$ cat src/rtl/rvsteel_gpio_irq_pkg.sv
// Shared register map constants and helpers for the GPIO block with edge interrupts.
package rvsteel_gpio_irq_pkg;

    localparam int unsigned REG_IDX_W = 4;
    localparam int unsigned BUS_W     = 32;

    typedef logic [REG_IDX_W-1:0] reg_idx_t;

    localparam reg_idx_t REG_IN      = 4'd0;
    localparam reg_idx_t REG_OE      = 4'd1;
    localparam reg_idx_t REG_OUT     = 4'd2;
    localparam reg_idx_t REG_CLR     = 4'd3;
    localparam reg_idx_t REG_SET     = 4'd4;
    localparam reg_idx_t REG_TOG     = 4'd5;
    localparam reg_idx_t REG_RISE_EN = 4'd6;
    localparam reg_idx_t REG_FALL_EN = 4'd7;
    localparam reg_idx_t REG_PEND    = 4'd8;

    // Writes land only for full-word, word-aligned accesses.
    function automatic logic write_accepted(input logic       request,
                                            input logic [1:0] address_lo,
                                            input logic [3:0] strobe);
        return request && (address_lo == 2'b00) && (strobe == 4'b1111);
    endfunction

endpackage

$ cat src/rtl/rvsteel_gpio_edge_detect.sv
// Input synchroniser, one-cycle history and per-pin rise/fall event detection.
// RVSTEEL_GPIO_SYNC_EN selects a two-flop synchroniser instead of a single input register.
module rvsteel_gpio_edge_detect
    import rvsteel_gpio_irq_pkg::*;
#(
    parameter int unsigned GPIO_WIDTH = 8
) (
    input  logic                  clock,
    input  logic                  reset,
    input  logic [GPIO_WIDTH-1:0] gpio_input,
    input  logic [GPIO_WIDTH-1:0] rise_en,
    input  logic [GPIO_WIDTH-1:0] fall_en,
    output logic [GPIO_WIDTH-1:0] sync_value,
    output logic [GPIO_WIDTH-1:0] pin_event_c
);

    logic [GPIO_WIDTH-1:0] prev;

`ifdef RVSTEEL_GPIO_SYNC_EN
    logic [GPIO_WIDTH-1:0] meta;

    always_ff @(posedge clock or posedge reset) begin
        if (reset) begin
            meta       <= '0;
            sync_value <= '0;
        end else begin
            meta       <= gpio_input;
            sync_value <= meta;
        end
    end
`else
    always_ff @(posedge clock or posedge reset) begin
        if (reset) begin
            sync_value <= '0;
        end else begin
            sync_value <= gpio_input;
        end
    end
`endif

    always_ff @(posedge clock or posedge reset) begin
        if (reset) begin
            prev <= '0;
        end else begin
            prev <= sync_value;
        end
    end

    assign pin_event_c = (sync_value & ~prev & rise_en) | (~sync_value & prev & fall_en);

endmodule

$ cat src/rtl/rvsteel_gpio_irq.sv
// Memory-mapped GPIO with output set/clear/toggle and edge-triggered level interrupt.
// Input path latency is set by RVSTEEL_GPIO_SYNC_EN (see rvsteel_gpio_edge_detect).
module rvsteel_gpio_irq
    import rvsteel_gpio_irq_pkg::*;
#(
    parameter int unsigned GPIO_WIDTH = 8
) (
    input  logic                  clock,
    input  logic                  reset,
    input  logic [5:0]            rw_address,
    output logic [31:0]           read_data,
    input  logic                  read_request,
    output logic                  read_response,
    input  logic [31:0]           write_data,
    input  logic [3:0]            write_strobe,
    input  logic                  write_request,
    output logic                  write_response,
    input  logic [GPIO_WIDTH-1:0] gpio_input,
    output logic [GPIO_WIDTH-1:0] gpio_oe,
    output logic [GPIO_WIDTH-1:0] gpio_output,
    output logic                  irq
);

    logic [GPIO_WIDTH-1:0] oe_q, out_q, rise_en_q, fall_en_q, pend_q;
    logic [GPIO_WIDTH-1:0] oe_d, out_d, rise_en_d, fall_en_d, pend_d, pend_clr;
    logic [GPIO_WIDTH-1:0] sync_value, pin_event_c;
    logic [GPIO_WIDTH-1:0] wdata;
    logic [BUS_W-1:0]      rd_value;
    reg_idx_t              index;
    logic                  aligned;
    logic                  wr_en;
    logic                  unused_write_bits;

    assign index             = rw_address[5:2];
    assign aligned           = (rw_address[1:0] == 2'b00);
    assign wr_en             = write_accepted(write_request, rw_address[1:0], write_strobe);
    assign wdata             = write_data[GPIO_WIDTH-1:0];
    assign unused_write_bits = ^write_data;

    rvsteel_gpio_edge_detect #(
        .GPIO_WIDTH (GPIO_WIDTH)
    ) u_edge_detect (
        .clock       (clock),
        .reset       (reset),
        .gpio_input  (gpio_input),
        .rise_en     (rise_en_q),
        .fall_en     (fall_en_q),
        .sync_value  (sync_value),
        .pin_event_c (pin_event_c)
    );

    // Register write decode; a new event overrides a same-cycle PEND clear.
    always_comb begin
        oe_d      = oe_q;
        out_d     = out_q;
        rise_en_d = rise_en_q;
        fall_en_d = fall_en_q;
        pend_clr  = '0;
        if (wr_en) begin
            case (index)
                REG_OE:      oe_d      = wdata;
                REG_OUT:     out_d     = wdata;
                REG_CLR:     out_d     = out_q & ~wdata;
                REG_SET:     out_d     = out_q | wdata;
                REG_TOG:     out_d     = out_q ^ wdata;
                REG_RISE_EN: rise_en_d = wdata;
                REG_FALL_EN: fall_en_d = wdata;
                REG_PEND:    pend_clr  = wdata;
                default:     ;
            endcase
        end
        pend_d = (pend_q & ~pend_clr) | pin_event_c;
    end

    always_comb begin
        rd_value = '0;
        case (index)
            REG_IN:      rd_value = BUS_W'(sync_value);
            REG_OE:      rd_value = BUS_W'(oe_q);
            REG_OUT:     rd_value = BUS_W'(out_q);
            REG_RISE_EN: rd_value = BUS_W'(rise_en_q);
            REG_FALL_EN: rd_value = BUS_W'(fall_en_q);
            REG_PEND:    rd_value = BUS_W'(pend_q);
            default:     rd_value = '0;
        endcase
    end

    always_ff @(posedge clock or posedge reset) begin
        if (reset) begin
            oe_q           <= '0;
            out_q          <= '0;
            rise_en_q      <= '0;
            fall_en_q      <= '0;
            pend_q         <= '0;
            read_data      <= '0;
            read_response  <= 1'b0;
            write_response <= 1'b0;
        end else begin
            oe_q           <= oe_d;
            out_q          <= out_d;
            rise_en_q      <= rise_en_d;
            fall_en_q      <= fall_en_d;
            pend_q         <= pend_d;
            read_response  <= read_request;
            write_response <= write_request;
            if (read_request && aligned) begin
                read_data <= rd_value;
            end
        end
    end

    assign gpio_oe     = oe_q;
    assign gpio_output = out_q;
    assign irq         = |pend_q;

endmodule

$ cat config.mk
export PLATFORM = asap7
export DESIGN_NAME = rvsteel_gpio_irq
export DESIGN_NICKNAME = d
export VERILOG_FILES = /design/src/rtl/rvsteel_gpio_irq_pkg.sv /design/src/rtl/rvsteel_gpio_edge_detect.sv /design/src/rtl/rvsteel_gpio_irq.sv
export SDC_FILE = /design/constraint.sdc
export NUM_CORES = 1
export LEC_CHECK = 0
export BUFFER_PORTS_ARGS = -buffer_cell BUFx2_ASAP7_75t_R
export CORE_MARGIN = 1.2
export CORE_UTILIZATION = 58
export CORNER = BC
export DETAILED_ROUTE_END_ITERATION = 16
export HOLD_SLACK_MARGIN = 3.0
export PLACE_DENSITY = 0.93
export SYNTH_ARGS = -nofsm -noshare
export SYNTH_HDL_FRONTEND = slang
export SYNTH_SLANG_ARGS = --single-unit
$ cat constraint.sdc
# times in ps, capacitances in fF
create_clock -name clock -period 270 [get_ports clock]
set_clock_uncertainty 5 [all_clocks]
set_input_delay 54 -clock clock [delete_from_list [all_inputs] [get_ports clock]]
set_output_delay 54 -clock clock [all_outputs]
set_load 1 [all_outputs]
==> results by group, run 1 <==
Timing
  – Final worst setup slack: 35.83 ps
  – RSZ-0062 raised after global routing: no
  – Final hold violations: 0
  – Actual slew at the worst max-slew pin: 113.0 ps
  – Fin. max-slew vios: 0
  – Min Hold Slack: approximately 8.7 ps
  – Fmax achieved: between 4 and 5 GHz
  – Max_slew headroom: 0.6468
  – Final-report setup violation count: 0
  – Minimum clock period: about 230 ps
  – Period Utilization, post-route: 0.8673
  – Setup TNS: 0 ps

Logic synthesis
  – Post-synth ARST share: 1.000
  – Largest family of logic cells by synthesized area: compound AO/OA/AOI/OAI gates
  – Yosys reg bits: 66
  – Post-synth cell types: 32
  – Avg Inst Size Synth: ~0.15 sq um
  – Simple-Gate Fraction of Synth Area: 0.1586
  – Cells after synthesis: between 300 and 400
  – Most area-hungry cell type in the Yosys netlist: DFFASRHQNx1
  – Compound-Gate Fraction of Synth Area: 0.2209
  – Top post-synthesis cells by area: DFFASRHQNx1 50%, OA21x2 4.9%, NAND2x1 4.5%
  – Dominant synthesized flop cell: DFFASRHQNx1
  – Synthesized cell area: approximately 50 sq um
  – Yosys Warn Count: 1
  – Post-synthesis xor/xnor area fraction: 0.003206
  – Adder-Cell Fraction of Synth Area: 0
  – Register area share after synthesis: 0.5001
  – Synth top area share: 0.5001

Critical path
  – Worst setup SP type: register
  – Largest stage delay, worst path: about 53 ps
  – Critical Path RT: between 200 and 250 ps
  – Worst path slowest cell: DFFASRHQNx1
  – Arr. time, crit path: between 150 and 200 ps
  – FF-to-FF setup slack: ~120 ps
  – Crit path max-delay family: simple AND/OR/NAND/NOR gates
  – Critical path depth in cells: 4
  – Capturing point of the worst reg2reg path: gpio_output[0]
  – Crit path from: pend_q[6]
  – Critical path buffers and inverters: 2
  – Worst Setup End Kind: primary output
  – CP Capture Point: irq
  – Worst-path maximum fanout: 3
  – Critical-path cell list: AND4x1 -> AND5x1 -> INVx1 -> BUFx2
  – R2r startpoint: gpio_output[0]
  – R2R depth: 5
  – Kind of critical path: reg2out

Global route
  – Grt ovf: 0
  – Largest net degree at the start of global routing: 37
  – Gr usage total: 0.09832
  – Wire length of the first global-routing pass: ~1.7 mm
  – Vias in the first global route: about 3500

Power and ir drop
  – Worst vdd ir: between 4 and 5 mV
  – PwrDens: about 11000 mW/mm^2
  – LEAKAGE: ~30 nW
  – Final Power: 0.6705 mW

Placement
  – Pre-CTS WS: about 33 ps
  – DP HPWL: roughly 780 um
  – Placed Cells: ~500
  – GP Congestion: 0.5913
  – I/O Buffers: 56
  – DP Area: around 56 sq um

Die
  – Row cnt: 33
  – Die width: approximately 12 um
  – Core area: 82.27 sq um
  – Starting Density: 0.6080
  – Io pins: roughly 110
  – Die height: 11.69 um
  – Area of the die: 136.6 sq um

Cells and area
  – Most frequent cells in the layout: 77 x BUFx2, 66 x DFFASRHQNx1, 66 x TIEHIx1
  – Layout cell share with drive strength beyond 1: 0.3103
  – Non-filler cells, final: 530
  – Layout Area Growth over Synthesis: 16.96%
  – Diode count: 0
  – Post-route cell area: approximately 60 sq um
  – Post-layout util: 0.7111
  – Final nets: approximately 510
  – Most common cell after layout, fill and taps aside: BUFx2

Clock network
  – Setup bufs post-CTS: 0
  – Clk buf depth: 2
  – Clock Sinks: 66
  – CTS tree: done
  – H-tree levels: 3
  – Worst skew pair latency: between 40 and 50 ps
  – Clock-pin slew on the worst setup and hold paths: roughly 27 ps
  – Clock root buffer: BUFx2
  – TritonCTS Buffers: 9
  – Post-cts sizing count: 0

Route
  – Post-DRT Antenna Nets: 0
  – Iter 0 DRT Violations: ~120
  – Per-cell routed wire length: roughly 2.0 um
  – # DRC: 0
  – Vias per cell: between 6 and 7
  – Via count: between 3000 and 4000
  – M4 WL: roughly 170 um
  – Detailed Routing Iterations Pass 1: 4
  – WL M2: approximately 320 um
  – WL final: approximately 1.1 mm
  – M3 WL: roughly 530 um

Run status
  – Status: finished, final reports clean

Hold path
  – Hold WC Path Type: in2reg

Flow run
  – Max cap viols: 0
-- worst min path at each step --
stage	to	depth (start not counted)	from	slack, ps
finish	u_edge_detect.sync_value[5]	2	gpio_input[5]	9
global route	u_edge_detect.sync_value[5]	2	gpio_input[5]	7
CTS	u_edge_detect.sync_value[5]	2	gpio_input[5]	9
detailed placement	read_data[7]	1	read_data[7]	34
global placement	read_data[3]	1	read_data[3]	33
floorplan	read_data[3]	1	read_data[3]	32
-- area by class of cell --
class	instances	area [sq um]
fill	419	23.77
inverter	49	2.231
clock inverter	4	0.3208
sequential	66	25.02
clock buffer	12	0.9769
tie	90	3.937
multi-input combinational	176	19.14
timing repair buffer	67	4.957
tap	66	1.925
-- per-layer routing --
| layer | vias to the layer above | share of wire | track usage |
|---|---|---|---|
| M1 | 1285 | - | - |
| M2 | 1950 | 0.30 | 0.2092 |
| M3 | 364 | 0.48 | 0.1932 |
| M4 | 67 | 0.16 | 0.03530 |
| M5 | 2 | 0.060 | 0.04674 |
| M6 | 0 | 0 | 0 |
| M7 | - | 0 | 0 |
-- cell usage after synthesis, drive strengths merged (7+ instances only) --
library cell	n
NOR2	11
OR2	7
OA222	12
DFFASRHQN	66
OA21	24
AOI22	7
NAND2	26
OR3	11
AO21	20
INV	49
AOI21	11
OR4	8
BUF	37
-- sequential cells by signal (all words and copies together), names as in the netlist --
| signal | flops |
|---|---|
| gpio_output | 8 |
| u_edge_detect.prev | 8 |
| u_edge_detect.sync_value | 8 |
| read_data | 8 |
| read_response | 1 |
| gpio_oe | 8 |
| fall_en_q | 8 |
| rise_en_q | 8 |
| pend_q | 8 |
| write_response | 1 |
-- repair_timing --
| action | CTS | global route |
|---|---|---|
| hold endpoints to repair | 10 | 0 |
| hold buffers | 10 | 0 |
| setup endpoints to repair | 0 | 0 |
-- logic make-up (layout without fill, tap and decap cells) --
| group | after synthesis | after routing |
|---|---|---|
| simple gates | 82 | 82 |
| compound gates | 93 | 93 |
| other cells | 2 | 90 |
| flops | 66 | 66 |
| buf+inv | 86 | 132 |
| xor+xnor | 1 | 1 |
-- power by group --
group | internal (mW) | total [mW] | switching, mW
Sequential | 0.324 | 0.341 | 0.0167
Clock | 0.0792 | 0.216 | 0.137
Combinational | 0.0491 | 0.113 | 0.0636
(Power assumes the default switching activity.)
==> run 2: changes to the inputs <==
--- a/config.mk
+++ b/config.mk
@@ -6,6 +6,7 @@
 export NUM_CORES = 1
 export LEC_CHECK = 0
 export BUFFER_PORTS_ARGS = -buffer_cell BUFx2_ASAP7_75t_R
+export CORE_ASPECT_RATIO = 2
 export CORE_MARGIN = 1.2
 export CORE_UTILIZATION = 58
 export CORNER = BC
==> results by group, run 2 (synthesis gave the netlist of run 1 again) <==
Power and ir drop
  – PwrDens: 11690 mW/mm^2 (was 11460 mW/mm^2)
  – LEAKAGE: 29.90 nW (was 29.68 nW)
  – Worst vdd ir: 2.996 mV (was 4.099 mV)
  – Final Power: 0.6956 mW (was 0.6705 mW)

Die
  – Row cnt: 48 (was 33)
  – Die height: 15.53 um (was 11.69 um)
  – Core area: 83.98 sq um (was 82.27 sq um)
  – Io pins: 105 (unchanged)
  – Starting Density: 0.5957 (was 0.6080)
  – Area of the die: 139.3 sq um (was 136.6 sq um)
  – Die width: 8.966 um (was 11.69 um)

Critical path
  – Arr. time, crit path: 173 ps (was 175 ps)
  – Worst setup SP type: register (unchanged)
  – Critical path buffers and inverters: 2 (unchanged)
  – Worst-path maximum fanout: 3 (unchanged)
  – Kind of critical path: reg2out (unchanged)
  – Crit path max-delay family: simple AND/OR/NAND/NOR gates (unchanged)
  – Worst path slowest cell: DFFASRHQNx1 (unchanged)
  – Critical-path cell list: AND4x1 -> AND5x1 -> INVx1 -> BUFx2 (unchanged)
  – Worst Setup End Kind: primary output (unchanged)
  – FF-to-FF setup slack: 117 ps (was 118 ps)
  – Largest stage delay, worst path: 52 ps (was 53 ps)
  – Capturing point of the worst reg2reg path: gpio_output[0] (unchanged)
  – R2r startpoint: gpio_output[0] (unchanged)
  – R2R depth: 5 (unchanged)
  – Critical Path RT: 211 ps (about the same)

Cells and area
  – Layout Area Growth over Synthesis: 18.94% (was 16.96%)
  – Most common cell after layout, fill and taps aside: BUFx2 (unchanged)
  – Final nets: 513 (unchanged)
  – Post-layout util: 0.7085 (was 0.7111)
  – Post-route cell area: 59.50 sq um (was 58.51 sq um)
  – Fillers: 416 (was 419)
  – Layout cell share with drive strength beyond 1: 0.3059 (was 0.3103)
  – Diode count: 0 (unchanged)
  – Most frequent cells in the layout: 68 x BUFx2, 66 x DFFASRHQNx1, 66 x TIEHIx1 (was 77 x BUFx2, 66 x DFFASRHQNx1, 66 x TIEHIx1)

Route
  – Iter 0 DRT Violations: 60 (was 121)
  – Via count: 3557 (was 3668)
  – Detailed Routing Iterations Pass 1: 2 (was 4)
  – M4 WL: 135 um (was 169 um)
  – Per-cell routed wire length: 1.844 um (was 2.045 um)
  – Vias per cell: 6.386 (was 6.921)
  – M3 WL: 531 um (was 525 um)
  – WL M2: 307 um (was 323 um)
  – WL final: 1.027 mm (was 1.084 mm)
  – Post-DRT Antenna Nets: 0 (unchanged)
  – # DRC: 0 (unchanged)

Placement
  – GP Congestion: 0.5058 (was 0.5913)
  – Pre-CTS WS: 35.21 ps (was 32.82 ps)
  – DP Area: 57.36 sq um (was 56.48 sq um)
  – DP HPWL: 770.6 um (was 776.5 um)
  – I/O Buffers: 56 (unchanged)

Timing
  – Setup TNS: 0 ps (unchanged)
  – Fmax achieved: 4.304 GHz (was 4.270 GHz)
  – Fin. max-slew vios: 0 (unchanged)
  – Period Utilization, post-route: 0.8606 (was 0.8673)
  – Final worst setup slack: 37.65 ps (was 35.83 ps)
  – Minimum clock period: 232.4 ps (was 234.2 ps)
  – Max_slew headroom: 0.6756 (was 0.6468)
  – Actual slew at the worst max-slew pin: 103.8 ps (was 113.0 ps)
  – Final hold violations: 0 (unchanged)
  – Final-report setup violation count: 0 (unchanged)
  – RSZ-0062 raised after global routing: no (unchanged)

Flow run
  – Max cap viols: 0 (unchanged)

Clock network
  – TritonCTS Buffers: 9 (unchanged)
  – Clock root buffer: BUFx4 (was BUFx2)
  – Setup bufs post-CTS: 0 (unchanged)
  – Cts hold-fix bufs: 9 (was 10)
  – H-tree levels: 3 (unchanged)
  – Worst skew pair latency: 46 ps (was 48 ps)
  – Post-cts sizing count: 0 (unchanged)
  – CTS tree: done (unchanged)
  – Clk buf depth: 2 (unchanged)
  – Clock Sinks: 66 (unchanged)
  – Clock-pin slew on the worst setup and hold paths: 15 ps (was 27 ps)

Hold path
  – Worst Hold Path EP: u_edge_detect.sync_value[0] (was u_edge_detect.sync_value[5])
  – Hold WC Path Type: in2reg (unchanged)
  – Worst Min Path Start: gpio_input[0] (was gpio_input[5])
  – Hold Path Depth: 2 (unchanged)

Global route
  – GR Util M4: 0.03661 (was 0.03530)
  – GR Layer Usage M2: 0.1938 (was 0.2092)
  – Wire length of the first global-routing pass: 1.637 mm (was 1.715 mm)
  – GR Util M3: 0.1871 (was 0.1932)
  – Grt ovf: 0 (unchanged)
  – Most Crowded Layer GR: M2 (unchanged)
  – Largest net degree at the start of global routing: 36 (was 37)
  – Vias in the first global route: 3336 (was 3473)
  – Gr usage total: 0.09321 (was 0.09832)

Run status
  – Status: finished, final reports clean (unchanged)
==> run 2: worst max path at each step <==
stage,start,end,slack (ps),cells past startpoint
detailed placement,rw_address[5],pend_q[2],35,6
finish,pend_q[6],irq,38,4
CTS,pend_q[6],irq,38,4
global placement,rw_address[5],pend_q[7],37,6
floorplan,rw_address[4],fall_en_q[0],64,8
global route,pend_q[6],irq,34,4
==> run 2: area by class of cell <==
class | count | area (sq um) | area share
multi-input cells | 176 | 19.14 | 0.3217
repair buffers | 67 | 4.957 | 0.08331
flip-flops and latches | 66 | 25.02 | 0.4205
well taps | 96 | 2.799 | 0.04705
tie cells | 90 | 3.937 | 0.06616
clock buffers | 13 | 1.414 | 0.02377
inverters | 49 | 2.231 | 0.03749
==> run 2: report_power, final <==
part | internal (mW) | switching (mW)
clock | 0.122 | 0.118
sequential | 0.327 | 0.0171
combinational | 0.0491 | 0.0627
==> run 2: per-layer routing <==
metal,part of all wire,vias to the layer above
M7,0,-
M6,0,0
M5,0.053,0
M4,0.13,55
M3,0.52,309
M2,0.30,1911
M1,-,1282
==> run 2: metrics by stage <==
stage,hold WS (ps),cells
2_1_floorplan,32.23,418
3_3_place_gp,33.33,534
3_5_place_dp,33.59,534
4_1_cts,3.832,556
5_1_grt,10.28,557
6_report,12.89,557
==> run 2: worst reg2reg max path, stage by stage (launching register included) <==
cell and delay [ps]:
DFFASRHQNx1 50, INVx1 16, AND3x1 15, AO21x1 16
OR4x1 28, AOI22x1 11
==> run 3: changes to the inputs <==
==> constraint.sdc (replaced) <==
# times in ps, capacitances in fF
create_clock -name clock -period 270 [get_ports clock]
set_clock_uncertainty 5 [all_clocks]
set_input_delay 0 -clock clock [delete_from_list [all_inputs] [get_ports clock]]
set_output_delay 0 -clock clock [all_outputs]
set_load 1 [all_outputs]
==> results by group, run 3 (synthesis gave the netlist of run 1 again) <==
Critical path
  – Critical path depth in cells: 4 (unchanged)
  – Worst-path maximum fanout: 3 (unchanged)
  – CP Capture Point: irq (unchanged)
  – Critical Path RT: 265 ps (was 211 ps)
  – Arr. time, crit path: 174 ps (was 173 ps)
  – Crit path max-delay family: simple AND/OR/NAND/NOR gates (unchanged)
  – Critical path buffers and inverters: 2 (unchanged)
  – Worst setup SP type: register (unchanged)
  – R2r startpoint: gpio_output[0] (unchanged)
  – Kind of critical path: reg2out (unchanged)
  – Largest stage delay, worst path: 52 ps (about the same)
  – FF-to-FF setup slack: 118 ps (was 117 ps)
  – Capturing point of the worst reg2reg path: gpio_output[0] (unchanged)
  – R2R depth: 5 (unchanged)
  – Critical-path cell list: AND4x1 -> AND5x1 -> INVx1 -> BUFx2 (unchanged)
  – Crit path from: pend_q[6] (unchanged)
  – Worst Setup End Kind: primary output (unchanged)
  – Worst path slowest cell: DFFASRHQNx1 (unchanged)

Global route
  – Gr usage total: 0.1064 (was 0.09321)
  – Most Crowded Layer GR: M3 (was M2)
  – GR Util M4: 0.03752 (was 0.03661)
  – Wire length of the first global-routing pass: 1.877 mm (was 1.637 mm)
  – Grt ovf: 0 (unchanged)
  – Largest net degree at the start of global routing: 36 (unchanged)
  – Vias in the first global route: 3827 (was 3336)
  – GR Util M3: 0.2278 (was 0.1871)
  – GR Layer Usage M2: 0.2149 (was 0.1938)

Timing
  – Max_slew headroom: 0.6569 (was 0.6756)
  – Actual slew at the worst max-slew pin: 109.8 ps (was 103.8 ps)
  – Final hold violations: 0 (unchanged)
  – Fmax achieved: 5.596 GHz (was 4.304 GHz)
  – Fin. max-slew vios: 0 (unchanged)
  – Period Utilization, post-route: 0.6619 (was 0.8606)
  – Final worst setup slack: 91.30 ps (was 37.65 ps)
  – RSZ-0062 raised after global routing: no (unchanged)
  – Setup TNS: 0 ps (unchanged)
  – Minimum clock period: 178.7 ps (was 232.4 ps)
  – Final-report setup violation count: 0 (unchanged)
  – Min Hold Slack: 3.964 ps (was 12.89 ps)

Cells and area
  – Diode count: 0 (unchanged)
  – Most frequent cells in the layout: 149 x BUFx2, 66 x DFFASRHQNx1, 66 x TIEHIx1 (was 68 x BUFx2, 66 x DFFASRHQNx1, 66 x TIEHIx1)
  – Final nets: 595 (was 513)
  – Layout cell share with drive strength beyond 1: 0.4128 (was 0.3059)
  – Non-filler cells, final: 641 (was 557)
  – Most common cell after layout, fill and taps aside: BUFx2 (unchanged)
  – Layout Area Growth over Synthesis: 32.03% (was 18.94%)

Hold path
  – Worst Min Path Start: rw_address[2] (was gpio_input[0])
  – Hold WC Path Type: in2reg (unchanged)

Route
  – # DRC: 0 (unchanged)
  – Post-DRT Antenna Nets: 0 (unchanged)
  – Vias per cell: 6.323 (was 6.386)
  – Per-cell routed wire length: 1.835 um (was 1.844 um)
  – WL M2: 330 um (was 307 um)
  – Via count: 4053 (was 3557)
  – WL final: 1.176 mm (was 1.027 mm)
  – M4 WL: 169 um (was 135 um)
  – Detailed Routing Iterations Pass 1: 4 (was 2)
  – M3 WL: 621 um (was 531 um)
  – Iter 0 DRT Violations: 57 (was 60)

Clock network
  – Clock Sinks: 66 (unchanged)
  – Clock-pin slew on the worst setup and hold paths: 16 ps (was 15 ps)
  – TritonCTS Buffers: 9 (unchanged)
  – Clk buf depth: 2 (unchanged)
  – H-tree levels: 3 (unchanged)
  – Worst skew pair latency: 47 ps (was 46 ps)
  – Clock root buffer: BUFx4 (unchanged)
  – CTS tree: done (unchanged)
  – Setup bufs post-CTS: 0 (unchanged)

Placement
  – Placed Cells: 534 (unchanged)
  – Pre-CTS WS: 87.35 ps (was 35.21 ps)
  – DP HPWL: 769.2 um (was 770.6 um)
  – I/O Buffers: 56 (unchanged)
  – GP Congestion: 0.5050 (was 0.5058)

Power and ir drop
  – Pint: 0.5851 mW (was 0.4975 mW)
  – Flop pwr share: 0.431 (was 0.494)
  – LEAKAGE: 34.46 nW (was 29.90 nW)
  – Clk pwr share: 0.397 (was 0.345)
  – Net switching power: 0.2128 mW (was 0.1981 mW)
  – PwrDens: 12080 mW/mm^2 (was 11690 mW/mm^2)
  – Sw Ratio: 0.2667 (was 0.2848)
  – Worst vdd ir: 3.192 mV (was 2.996 mV)
  – Comb power frac: 0.173 (was 0.161)

Die
  – Die width: 8.966 um (unchanged)
  – Die height: 15.53 um (unchanged)
  – Core area: 83.98 sq um (unchanged)
  – Starting Density: 0.5957 (unchanged)
  – Area of the die: 139.3 sq um (unchanged)
  – Io pins: 105 (unchanged)
  – Row cnt: 48 (unchanged)

Flow run
  – Max cap viols: 0 (unchanged)

Run status
  – Status: finished, final reports clean (unchanged)
run 3: what timing repair did:
| item | 4_1_cts | 5_1_grt |
|---|---|---|
| resized for setup | 0 | 0 |
| hold buffers | 92 | 0 |
| hold endpoints to repair | 89 | 0 |
run 3: metal layers:
layer  up-vias  part of all wire
M7           -                 0
M6           0                 0
M5           0             0.047
M4          61              0.14
M3         408              0.53
M2        2136              0.28
M1        1448                 -
run 3: tightest hold or removal path, stage by stage:
cell     delay [ps]
BUFx2            17
AND3x1           19
AO21x1           11
OR4x1            12
AOI22x1           8
run 3: per-stage QoR:
step | utilization | cell area, sq um | power [mW]
2_1_floorplan | - | 53.87 | 0.4328
3_3_place_gp | 0.6823 | 57.30 | 0.4565
3_5_place_dp | 0.6823 | 57.30 | 0.4583
4_1_cts | 0.7865 | 66.05 | 0.7934
5_1_grt | 0.7865 | 66.05 | 0.8171
6_report | 0.7865 | 66.05 | 0.7979
run 3: worst min-delay path by stage:
stage | endpoint | cells after the start
5_1_grt | gpio_output[0] | 5
4_1_cts | gpio_output[0] | 5
3_3_place_gp | u_edge_detect.sync_value[2] | 1
2_1_floorplan | read_response | 0
3_5_place_dp | u_edge_detect.sync_value[6] | 1
6_report | gpio_output[0] | 5
run 3: final cells by class:
cell class / count / area (sq um)
Inverter: 49 / 2.231
Tie cell: 90 / 3.937
Fill cell: 357 / 17.93
Clock buffer: 15 / 2.041
Timing Repair Buffer: 149 / 10.88
Multi-Input combinational cell: 176 / 19.14
Tap cell: 96 / 2.799
Sequential cell: 66 / 25.02
run 3: power by group through the flow:
stage | sequential [mW] | clock, mW | combinational [mW]
finish | 0.344 | 0.316 | 0.138
global route | 0.344 | 0.328 | 0.145
CTS | 0.343 | 0.315 | 0.135
detailed placement | 0.351 | 0 | 0.107
global placement | 0.351 | 0 | 0.106
floorplan | 0.350 | 0 | 0.0827
